$ cat config.mk
export PLATFORM = asap7
export DESIGN_NAME = rf_param_clr
export DESIGN_NICKNAME = d
export VERILOG_FILES = /design/src/rtl/rf_pkg.sv /design/src/rtl/rf_clear_seq.sv /design/src/rtl/rf_param_clr.sv
export SDC_FILE = /design/constraint.sdc
export NUM_CORES = 1
export LEC_CHECK = 0
export CAP_MARGIN = 10
export CORE_MARGIN = 0.5
export CORE_UTILIZATION = 55
export CORNER = BC
export CTS_CLUSTER_SIZE = 8
export DETAILED_ROUTE_END_ITERATION = 6
export DONT_BUFFER_PORTS = 1
export PLACE_DENSITY_LB_ADDON = 0.2
export SLEW_MARGIN = 20
export SYNTH_ARGS = -nofsm -noshare
export SYNTH_HDL_FRONTEND = slang
export SYNTH_SLANG_ARGS = --single-unit
$ cat constraint.sdc
# times in ps, capacitances in fF
create_clock -name clk_n -period 340 [get_ports clk_n]
set_clock_uncertainty 10 [all_clocks]
set_input_delay 68 -clock clk_n [delete_from_list [all_inputs] [get_ports clk_n]]
set_output_delay 68 -clock clk_n [all_outputs]
set_load 5 [all_outputs]
$ cat src/rtl/rf_pkg.sv
// rf_pkg: shared constants for the parametrised register file.
//   - Default geometry (RF_WIDTH_DEF x RF_DEPTH_DEF) used by rf_param_clr.
//   - Clear-engine state encoding. The states are plain localparam constants,
//     and an enum with the same encoding is provided so a checker can cast the
//     engine's debug state output to a readable name.
package rf_pkg;

  localparam int RF_WIDTH_DEF = 16;
  localparam int RF_DEPTH_DEF = 8;

  localparam logic [1:0] ST_IDLE  = 2'd0;
  localparam logic [1:0] ST_CLEAR = 2'd1;
  localparam logic [1:0] ST_DONE  = 2'd2;

  typedef enum logic [1:0] {
    CLR_IDLE  = 2'd0,
    CLR_CLEAR = 2'd1,
    CLR_DONE  = 2'd2
  } clr_state_e;

endpackage

$ cat src/rtl/rf_clear_seq.sv
// rf_clear_seq: bulk-clear sequencer for rf_param_clr.
// It walks a pointer over every entry, one entry per cycle, and then pulses
// done for a single cycle.
// Ports:
//   clk_i       clock (rising edge)
//   rst_ni      asynchronous active-low reset
//   clr_req_i   clear request; only looked at in IDLE
//   clr_we_o    clear-write enable towards the array (high in CLEAR)
//   clr_addr_o  entry being cleared this cycle
//   clr_busy_o  high while the engine is walking the array
//   clr_done_o  one-cycle pulse after the last entry has been cleared
//   state_o     current FSM state (debug; encoding in rf_pkg)
// Handshake: a request accepted in IDLE gives DEPTH busy cycles followed by
// one done cycle. Requests seen while busy or done are dropped, not queued.
module rf_clear_seq
  import rf_pkg::*;
#(
  parameter int DEPTH = RF_DEPTH_DEF,
  parameter int AW    = $clog2(DEPTH)
) (
  input  logic          clk_i,
  input  logic          rst_ni,
  input  logic          clr_req_i,
  output logic          clr_we_o,
  output logic [AW-1:0] clr_addr_o,
  output logic          clr_busy_o,
  output logic          clr_done_o,
  output logic [1:0]    state_o
);

  localparam logic [AW-1:0] LAST = AW'(DEPTH - 1);

  logic [1:0]    state_q, state_d;
  logic [AW-1:0] ptr_q, ptr_d;

  always_comb begin
    state_d = state_q;
    ptr_d   = ptr_q;
    case (state_q)
      ST_IDLE: begin
        if (clr_req_i) begin
          state_d = ST_CLEAR;
          ptr_d   = '0;
        end
      end
      ST_CLEAR: begin
        if (ptr_q == LAST) begin
          state_d = ST_DONE;
          ptr_d   = '0;
        end else begin
          ptr_d = ptr_q + AW'(1);
        end
      end
      ST_DONE: state_d = ST_IDLE;
      default: state_d = ST_IDLE;
    endcase
  end

  always_ff @(posedge clk_i or negedge rst_ni) begin
    if (!rst_ni) begin
      state_q <= ST_IDLE;
      ptr_q   <= '0;
    end else begin
      state_q <= state_d;
      ptr_q   <= ptr_d;
    end
  end

  assign clr_we_o   = (state_q == ST_CLEAR);
  assign clr_addr_o = ptr_q;
  assign clr_busy_o = (state_q == ST_CLEAR);
  assign clr_done_o = (state_q == ST_DONE);
  assign state_o    = state_q;

endmodule

$ cat src/rtl/rf_param_clr.sv
// rf_param_clr: parametrised register file. It has one synchronous write
// port, two combinational read ports, an optional hard-wired zero entry and
// a sequenced bulk clear.
// Ports:
//   clk_n          clock; all state changes on its rising edge
//   rst_n          asynchronous active-low reset (zeroes every entry)
//   WE/Waddr/WData write port; the write is dropped if the address is out of
//                  range, if the clear engine is busy, or if the target is the
//                  protected zero entry
//   Aaddr/AData    read port A (combinational; out-of-range address reads 0)
//   Baddr/BData    read port B (combinational; out-of-range address reads 0)
//   clr_req        bulk-clear request (accepted in IDLE only)
//   clr_busy       high while entries are being cleared
//   clr_done       one-cycle pulse when the clear completes
// Compile option: RF_BYPASS_EN forwards an accepted write to a read port
// that addresses the same entry in the same cycle.
module rf_param_clr
  import rf_pkg::*;
#(
  parameter  int WIDTH    = RF_WIDTH_DEF,
  parameter  int DEPTH    = RF_DEPTH_DEF,
  parameter  int ZERO_REG = 0,
  localparam int AW       = $clog2(DEPTH)
) (
  input  logic             clk_n,
  input  logic             rst_n,
  input  logic             WE,
  input  logic [AW-1:0]    Waddr,
  input  logic [WIDTH-1:0] WData,
  input  logic [AW-1:0]    Aaddr,
  input  logic [AW-1:0]    Baddr,
  output logic [WIDTH-1:0] AData,
  output logic [WIDTH-1:0] BData,
  input  logic             clr_req,
  output logic             clr_busy,
  output logic             clr_done
);

  logic [WIDTH-1:0] mem_q [DEPTH];

  logic          clr_we;
  logic [AW-1:0] clr_addr;
  logic [1:0]    clr_state;
  logic          wr_ok;
  logic [WIDTH-1:0] a_stored, b_stored;

  // An address is usable when it lies inside the array and is not the
  // protected zero entry.
  function automatic logic addr_ok(input logic [AW-1:0] addr);
    logic in_range;
    in_range = ({1'b0, addr} < (AW + 1)'(DEPTH));
    return in_range && !((ZERO_REG != 0) && (addr == '0));
  endfunction

  rf_clear_seq #(
    .DEPTH (DEPTH),
    .AW    (AW)
  ) u_clear_seq (
    .clk_i      (clk_n),
    .rst_ni     (rst_n),
    .clr_req_i  (clr_req),
    .clr_we_o   (clr_we),
    .clr_addr_o (clr_addr),
    .clr_busy_o (clr_busy),
    .clr_done_o (clr_done),
    .state_o    (clr_state)
  );

  assign wr_ok = WE && !clr_busy && addr_ok(Waddr);

  // Writes are blocked while the engine is busy, so the two write sources
  // never compete for the same edge.
  always_ff @(posedge clk_n or negedge rst_n) begin
    if (!rst_n) begin
      for (int i = 0; i < DEPTH; i++) mem_q[i] <= '0;
    end else if (clr_we) begin
      mem_q[clr_addr] <= '0;
    end else if (wr_ok) begin
      mem_q[Waddr] <= WData;
    end
  end

  assign a_stored = addr_ok(Aaddr) ? mem_q[Aaddr] : '0;
  assign b_stored = addr_ok(Baddr) ? mem_q[Baddr] : '0;

`ifdef RF_BYPASS_EN
  assign AData = (wr_ok && (Waddr == Aaddr)) ? WData : a_stored;
  assign BData = (wr_ok && (Waddr == Baddr)) ? WData : b_stored;
`else
  assign AData = a_stored;
  assign BData = b_stored;
`endif

  // The busy/done outputs must always agree with the engine state.
  busy_matches_state: assert property (@(posedge clk_n) disable iff (!rst_n)
    (clr_busy == (clr_state == ST_CLEAR)) && (clr_done == (clr_state == ST_DONE)));

endmodule
; Yosys cells after proc, flatten, opt, wreduce, memory -nomap -nowiden
; Cells that the tools add are included.
[totals]
regBits = 133
latchBits = 0
ramBits = 0
rom_bits = 0
inputBits = 29
out_inout_bits = 34
wordCells = 56
memories = 0
[op_classes]
add_sub_neg = 1
n_mul = 0
div = 0
order_cmp = 6
n_eq_ne = 5
n_shift = 0
mux = 19
n_bitwise = 6
reduce_logical = 9
[ops]
columns = cell, count
row1 = $mux 128, 2
row2 = $and 128x128->128, 1
row3 = $bwmux 128, 1
row4 = $not 128->128, 1
row5 = $bmux 16 s3, 2
row6 = $demux 16 s3, 2
row7 = $mux 16, 6
row8 = $ge 4x4->1 const B, 4
row9 = $not 3->4, 4
row10 = $lt 4x1->1 const B, 2
row11 = $mux 3, 2
row12 = $pmux 3 s2, 1
row13 = $mux 2, 2
row14 = $pmux 2 s2, 1
row15 = $reduce_and 2->1, 2
row16 = $reduce_bool 2->1, 2
row17 = $add 3x1->3 const B, 1
row18 = $eq 3x3->1 const B, 1
row19 = $logic_and 1x1->1, 3
row20 = $eq 2x1->1 const B, 1
row21 = $eq 2x2->1 const B, 1
row22 = $logic_not 2->1, 1
row23 = $ne 2x1->1 const B, 1
row24 = $ne 2x2->1 const B, 1
row25 = $logic_not 1->1, 1

; Depth between registers and ports, before layout
; Gate-level depths: netlist (run 1).
[depth]
ltp_word = 8
mapped_depth = 6

; Hierarchy
; A second synthesis (run 1) with hierarchy kept.
[hier_totals]
hier_cells = 917
hier_area_um2 = 123.274
[by_module_without_submodules]
columns = module, n_inst, cells_per_inst, area_per_inst_um2, seq_area_each_um2
row1 = rf_param_clr, 1, 889, 119.381, 48.522
row2 = rf_clear_seq, 1, 28, 3.893, 1.895

; Least setup slack after synthesis (run 1)
; Ideal clock, no wire load.
[synth_timing]
kind = input-to-output
start = input Aaddr[0]
end = output AData[10]
arrival_ps = 180.0
required_ps = 262.0
path_slack_ps = 82.0
path_stages = 6
n_path_buf = 2
cell_sequence = BUFx3 INVx2 BUFx2 OA211x2 AO21x1 OA21x2
[synth_between]
elab_chain_cells = 4
[synth_lines]
columns = item, line
row1 = "start, declared", rf_param_clr.sv:30  ; input logic [AW-1:0] Aaddr,
row2 = $not 3->4 (not written as such), rf_param_clr.sv:83  ; assign a_stored = addr_ok(Aaddr) ? mem_q[Aaddr] : '0;
row3 = $bmux 16 s3, rf_param_clr.sv:83
row4 = $mux 16 (not written as such) (2 in series), rf_param_clr.sv:83
row5 = "end, declared", rf_param_clr.sv:32  ; output logic [WIDTH-1:0] AData,
; Every way passes these cells. The select of a mux whose other input is x is not followed.

; Final worst setup path (run 1)
[layout_timing]
start = input Aaddr[0]
end = output AData[1]
; The elaborated chain is that of the path after synthesis.

==> results of run 1 <==
==> worst max-delay path, stage by stage <==
cell     delay (ps)
INVx2            41
OA211x2          43
AO21x1           20
OA21x2           26
==> where the power goes <==
part	switching (mW)	internal (mW)	total (mW)
registers	0.186	0.776	0.962
logic	0.483	0.432	0.916
clock network	0.257	0.361	0.618
total	0.927	1.57	2.50
==> area by class of cell <==
| type | count | area (um^2) |
|---|---|---|
| fill | 1205 | 83.9 |
| multi-input combinational | 527 | 55.9 |
| sequential | 133 | 50.4 |
| inverter | 143 | 6.40 |
| tie | 133 | 5.82 |
| clock buffer | 21 | 4.18 |
| tap | 108 | 3.15 |
| timing repair buffer | 21 | 1.88 |
| clock inverter | 10 | 0.846 |
==> sequential cells by signal (all words and copies together) (netlist names) <==
signal / flops
mem_q: 128
u_clear_seq.state_o: 2
u_clear_seq.clr_addr_o: 3
==> cell families (layout without fill, tap and decap cells) <==
group                  count (synthesis)  in the layout  share of synthesized area [%]
other                                  1            133                         0.0370
buffers and inverters                207            195                           10.0
AO/OA/AOI/OAI                        338            338                           33.0
flip-flops                           133            133                           42.6
AND/OR/NAND/NOR                      189            189                           14.3
==> how the worst min path moves through the flow <==
stage / end / slack, ps / cells after the start
after floorplan: mem_q[70] / 36 / 2
final: mem_q[92] / 5 / 2
after global placement: mem_q[53] / 38 / 2
after detailed placement: mem_q[59] / 38 / 2
after global routing: mem_q[92] / 6 / 2
after CTS: mem_q[37] / 0.1 / 1
==> metal layers <==
metal	wire length [um]	share of wire, %	up-vias
M7	0	0	-
M6	0	0	0
M5	59	2.0	0
M4	450	15	60
M3	1460	49	774
M2	1010	34	5005
M1	-	-	3128
==> cells in the mapped netlist, types with 2 or more instances <==
| library cell | instances |
|---|---|
| BUFx6f | 7 |
| INVx1 | 136 |
| AO21x2 | 2 |
| AO21x1 | 66 |
| OA21x2 | 41 |
| OA211x2 | 98 |
| INVx2 | 5 |
| NAND2x1 | 96 |
| OR4x1 | 3 |
| AO22x1 | 76 |
| NOR2x2 | 2 |
| AND2x2 | 2 |
| OR3x1 | 39 |
| BUFx2 | 38 |
| DFFASRHQNx1 | 133 |
| NOR2x1 | 40 |
| AO32x1 | 16 |
| BUFx3 | 18 |
| AO22x2 | 36 |
| OR5x1 | 3 |
| OAI21x1 | 2 |
==> metrics by stage <==
stage | setup slack, ps | instances
finish | 26.3 | 1096
global route | 32.5 | 1096
detailed placement | 73.9 | 1044
global placement | 77.3 | 1044
CTS | 67.8 | 1092
floorplan | 82.0 | 1000
==> impl_metrics.toml, run 1 <==
[timing]
holdWs_ps = 5.49
slew_headroom_pct = 47.8
period_minus_slack_ps = 314
setup_viol = 0
fmax_mhz = 3190
tns_ps = 0
fin_crit_sh_pct = 92.3
drv_slew = 0
rsz0062_at_grt = "false"
worst_pin_slew_ps = 167
finalHoldViolCount = 0

[synthesis]
syn_inst = 868
yosys.area.top_type = "DFFASRHQNx1"
synth_area_leaders = "DFFASRHQNx1, OA211x2, AO22x1, NAND2x1, INVx1"
synth_cell_type_count = 30
syn_avg_cell_area_um2 = 0.136
synth_top_area_share_pct = 42.6
yosysWarnings = 1
ys_seq_area_share_pct = 42.6
synth-main-ff-cell = "DFFASRHQNx1"
ys_seq_elements = 133
async_flop_share_pct = 100
synth_area_um2 = 118

[outcome]
status = "completed"

[clock_tree]
clockRootBuffer = "BUFx4"
cts_tree = "built"
cts_setup_buffers = 0
cts_max_path_buffers = 2
cts_hold_buf = 17
cts_made_buffers = 17
htreeDepth = 4
clkTransAtPathRegs_ps = 12
cts_sinks = 133
insertion_delay_ps = 62

[setup_path]
r2r_end = "mem_q[124]"
arrival_ps = 236
r2r_cells = 4
r2r_setup_slack_ps = 94
critPathCapture = "AData[1]"
required_ps = 262
start_kind = "input port"
crit_type = "in -> out"
worst_r2r_startpoint = "u_clear_seq.state_o[0]"
critPathMaxFanout = 81
endpoint_kind = "output port"
cp-startpoint = "Aaddr[0]"

[die]
core_area_um2 = 213
num_rows = 54
die_y_um = 15.7
ios = 63
dieWidth_um = 15.7
start_util_pct = 55.6
design.die.area_um2 = 245

[cells_and_area]
layout_common_cells = "INVx1, DFFASRHQNx1, TIEHIx1, OA211x2, NAND2x1"
syn2layout_area_growth_pct = 8.75
layout.nets = 1005
drive_above_1_share_pct = 24.6
n_antenna_cell = 0
final_common_cell = "INVx1"
final_util_pct = 60.5
final_area_um2 = 129

[global_routing]
gr-usage-m4_pct = 4.46
top_usage_layer = "M2"
overflow = 0
grt_pass1_vias = 7549
grt_start_max_net_pins = 134
grtUsagem3_pct = 29.4
grt_use_m2_pct = 35.8
grt_pass1_wl_um = 4350
grt_usage_pct = 14.7

[pwr]
ir_drop_mv = 4.82
p_leak_nw = 62.8
power_density_nw_per_um2 = 19400
finalPower_mw = 2.50

[routing]
vias = 8967
postRouteAntennaNets = 0
dr.pass1.iters = 4
viasPerCell = 8.18
drt-initial-drc-count = 265
drc = 0
wl_per_cell_um = 2.72
finalWirelength_um = 2980

[place]
portBuffers = 0
place.gp.congestion = 0.581
placed_area_um2 = 122
hpwlAfterDp_um = 1770

[worst_hold_path]
hold_class = "in -> async"

[run]
drv_cap = 0
No activity file was read; power rests on OpenSTA's default activity.
==> run 2, diff against run 1 <==
clock period = 330 ps   (was 340 ps; I/O delays follow)
==> impl_metrics.toml, run 2 (synthesized netlist as in run 1, its figures left out) <==
[outcome]
status = "completed"

[clock_tree]
cts_hold_buf = 17
htreeDepth = 4
cts_sinks = 133
cts_setup_buffers = 0
clkTransAtPathRegs_ps = 12
insertion_delay_ps = 62
clockRootBuffer = "BUFx4"
cts_max_path_buffers = 2
cts_made_buffers = 17
cts_tree = "built"

[timing]
rsz0062_at_grt = "false"
holdWs_ps = 6.38
period_minus_slack_ps = 277
slew_headroom_pct = 64.4
fmax_mhz = 3610
setup_viol = 0
worst_pin_slew_ps = 114
drv_slew = 0
fin_crit_sh_pct = 83.9
finalHoldViolCount = 0
setup_ws_ps = 53.2
tns_ps = 0

[global_routing]
overflow = 0
grt_pass1_wl_um = 4350
grt_start_max_net_pins = 134
grt_usage_pct = 14.7
grt_pass1_vias = 7467

[setup_path]
path_cells = "INVx2 > OA211x2 > AO21x1 > OA21x2"
crit_type = "in -> out"
critPathMaxStageDelay_ps = 40
crit_cells = 4
critPathMaxFanout = 81
r2r_cells = 4
path_buf_inv = 1
start_kind = "input port"
crit_path_top_delay_cell = "OA211x2"
required_ps = 254
cp_top_family = "compound AO/OA/AOI/OAI gates"
endpoint_kind = "output port"
arrival_ps = 201

[cells_and_area]
n_antenna_cell = 0
largest_reg_flops = 128
drive_above_1_share_pct = 24.5
syn2layout_area_growth_pct = 9.05
top_register = "mem_q"
layout.nets = 1003
final_area_um2 = 129
final_common_cell = "INVx1"
final_util_pct = 60.7
layout_common_cells = "INVx1, DFFASRHQNx1, TIEHIx1, OA211x2, NAND2x1"
fin_cells = 1095

[routing]
finalWirelength_um = 2960
vias = 8960
postRouteAntennaNets = 0
dr.pass1.iters = 4
wl_per_cell_um = 2.71
drc = 0
drt-initial-drc-count = 232
viasPerCell = 8.18

[pwr]
p_leak_nw = 63.2
finalPower_mw = 2.62
ir_drop_mv = 5.35
power_density_nw_per_um2 = 20300

[place]
hpwlAfterDp_um = 1770
place.gp.congestion = 0.582
portBuffers = 0
placed_area_um2 = 122
place_ws_ps = 65.6
dp.cells = 1044

[run]
drv_cap = 0

[die]
design.die.area_um2 = 245
core_area_um2 = 213
start_util_pct = 55.6
dieWidth_um = 15.7
die_y_um = 15.7
num_rows = 54
ios = 63

[worst_hold_path]
hold_class = "in -> async"
[run 2: cell count changes in the layout (fill, tap and decap cells not counted)]
cell,change
INVx5,-1
INVx3,-3
BUFx8,+1
BUFx12,+2
BUFx2,-2
INVx4,+2
[run 2: area by class of cell]
type	instances	area (um^2)
fillers	1173	83.6
multi-input cells	527	55.9
flip-flops and latches	133	50.4
inverters	143	6.40
tie cells	133	5.82
clock buffers	24	4.83
well taps	108	3.15
repair buffers	19	1.74
clock inverters	8	0.700
[run 2: metal layers]
layer,vias to the layer above,global-route usage [%],routed length [um]
M4,48,4.43,423
M6,0,0,0
M7,-,0,0
M2,5066,35.6,1020
M5,2,2.57,38
M1,3125,-,-
M3,719,29.7,1490
[run 2: power breakdown]
part	switching, mW	total [mW]	internal [mW]
registers	0.191	0.990	0.799
logic	0.499	0.944	0.445
clock network	0.264	0.686	0.422
total	0.954	2.62	1.67
[run 2: worst paths after layout]
path | startpoint | to | slack, ps
worst max-delay path | Aaddr[0] | AData[9] | 53
min in group clk_n | clr_req | u_clear_seq.clr_addr_o[0] | 7
worst min register to register | mem_q[59] | mem_q[59] | 39
worst min-delay path | rst_n | mem_q[76] | 6
worst max register to register | u_clear_seq.state_o[0] | mem_q[110] | 84
max in group asynchronous | rst_n | mem_q[51] | 227
==> run 3, diff against run 2 <==
clock period = 230 ps   (was 330 ps; I/O delays follow)
==> impl_metrics.toml, run 3 (synthesized netlist as in run 1, its figures left out) <==
[setup_path]
endpoint_kind = "output port"
critPathMaxFanout = 3
r2r_end = "mem_q[94]"
r2r_cells = 5
required_ps = 174
start_kind = "flop"
crit_type = "reg -> out"
arrival_ps = 194
worst_r2r_startpoint = "u_clear_seq.clr_addr_o[2]"
r2r_setup_slack_ps = 20

[place]
place_ws_ps = 1.89
hpwlAfterDp_um = 1760
place.gp.congestion = 0.582
portBuffers = 0

[routing]
finalWirelength_um = 2950
wl_m3_um = 1460
wl_m2_um = 1020
wl_m4_um = 437
vias = 9098
drc = 0
drt-initial-drc-count = 238
dr.pass1.iters = 4
viasPerCell = 7.90
wl_per_cell_um = 2.56
postRouteAntennaNets = 0

[timing]
period_minus_slack_ps = 250
worst_pin_slew_ps = 150
drv_slew = 0
rsz0062_at_grt = "true"
setup_viol = 32
tns_ps = -511
slew_headroom_pct = 53.2
finalHoldViolCount = 0
fmax_mhz = 3990
fin_crit_sh_pct = 109
setup_ws_ps = -20.4

[clock_tree]
htreeDepth = 4
clockRootBuffer = "BUFx4"
cts_max_path_buffers = 2
clkTransAtPathRegs_ps = 12
cts_sinks = 133
cts_tree = "built"
cts_made_buffers = 17
insertion_delay_ps = 64

[pwr]
power_density_nw_per_um2 = 28400
finalPower_mw = 3.78
p_leak_nw = 67.3
ir_drop_mv = 7.78

[outcome]
violations = "negative setup slack"
status = "finished with violations"

[die]
dieWidth_um = 15.7
ios = 63
design.die.area_um2 = 245
core_area_um2 = 213
start_util_pct = 55.6
num_rows = 54
die_y_um = 15.7

[worst_hold_path]
worstHoldStart = "WData[4]"
hold_class = "in -> reg"
holdPathStages = 3
worstHoldEndpoint = "mem_q[68]"

[cells_and_area]
final_common_cell = "INVx1"
largest_reg_flops = 128
layout.nets = 1060
drive_above_1_share_pct = 28.6
top_register = "mem_q"
layout_common_cells = "INVx1, DFFASRHQNx1, TIEHIx1, OA211x2, NAND2x1"
syn2layout_area_growth_pct = 12.7
n_antenna_cell = 0

[global_routing]
grt_start_max_net_pins = 134
grt_pass1_vias = 7820
grt_pass1_wl_um = 4410
grt_usage_pct = 14.8
overflow = 0

[run]
drv_cap = 0
-- run 3: metrics by stage --
stage | instance area, um^2 | hold slack (ps) | instances | utilization [%]
detailed placement | 123 | 26.4 | 1054 | 57.7
global placement | 123 | 25.9 | 1054 | 57.7
global route | 133 | 3.82 | 1152 | 62.7
CTS | 133 | 5.39 | 1147 | 62.3
floorplan | 124 | 19.1 | 1000 | -
finish | 133 | 5.47 | 1152 | 62.7
-- run 3: area by class of cell --
cell class                      instances  area (um^2)
Sequential cell                       133         50.4
Tap cell                              108         3.15
Inverter                              143         6.46
Tie cell                              133         5.82
Timing Repair Buffer                   76         6.36
Multi-Input combinational cell        527         55.9
Fill cell                            1201         79.3
Clock inverter                         10        0.846
Clock buffer                           22         4.30
-- run 3: worst max-delay path, cell delays in order, from the launching register on --
cell	delay (ps)
DFFASRHQNx1	52
NAND2x1	8
OA211x2	28
OR3x1	21
OA21x2	19
-- run 3: worst max-delay path by stage --
stage / start / cells after the start / endpoint / slack (ps)
after floorplan: Aaddr[0] / 6 / AData[10] / 16
after global placement: Baddr[0] / 4 / BData[8] / 12
after detailed placement: Aaddr[0] / 4 / AData[1] / 2
after CTS: mem_q[84] / 4 / AData[4] / -18
after global routing: mem_q[84] / 4 / AData[4] / -25
final: mem_q[4] / 4 / AData[4] / -20
-- run 3: timing repair --
item / 4_1_cts / 5_1_grt
endpoints found under the hold margin: 265 / 19
pin swaps: 78 / 31
hold buffers: 53 / 2
setup endpoints to repair: 32 / 33
cloned: 0 / 0
setup buffers: 8 / 2
-- run 3: layer usage --
metal	up-vias	track usage (%)	part of all wire (%)
M1	3239	-	-
M6	0	0	0
M3	694	29.6	50
M7	-	0	0
M2	5118	36.1	34
M4	47	4.49	15
M5	0	2.22	1.3
-- run 3: power by group --
| group | total (mW) | switching, mW | internal [mW] | leakage [nW] |
|---|---|---|---|---|
| registers | 1.41 | 0.261 | 1.15 | 13.6 |
| clock network | 0.924 | 0.381 | 0.542 | 4.66 |
| logic | 1.45 | 0.746 | 0.703 | 48.9 |
| total | 3.78 | 1.39 | 2.39 | 67.3 |
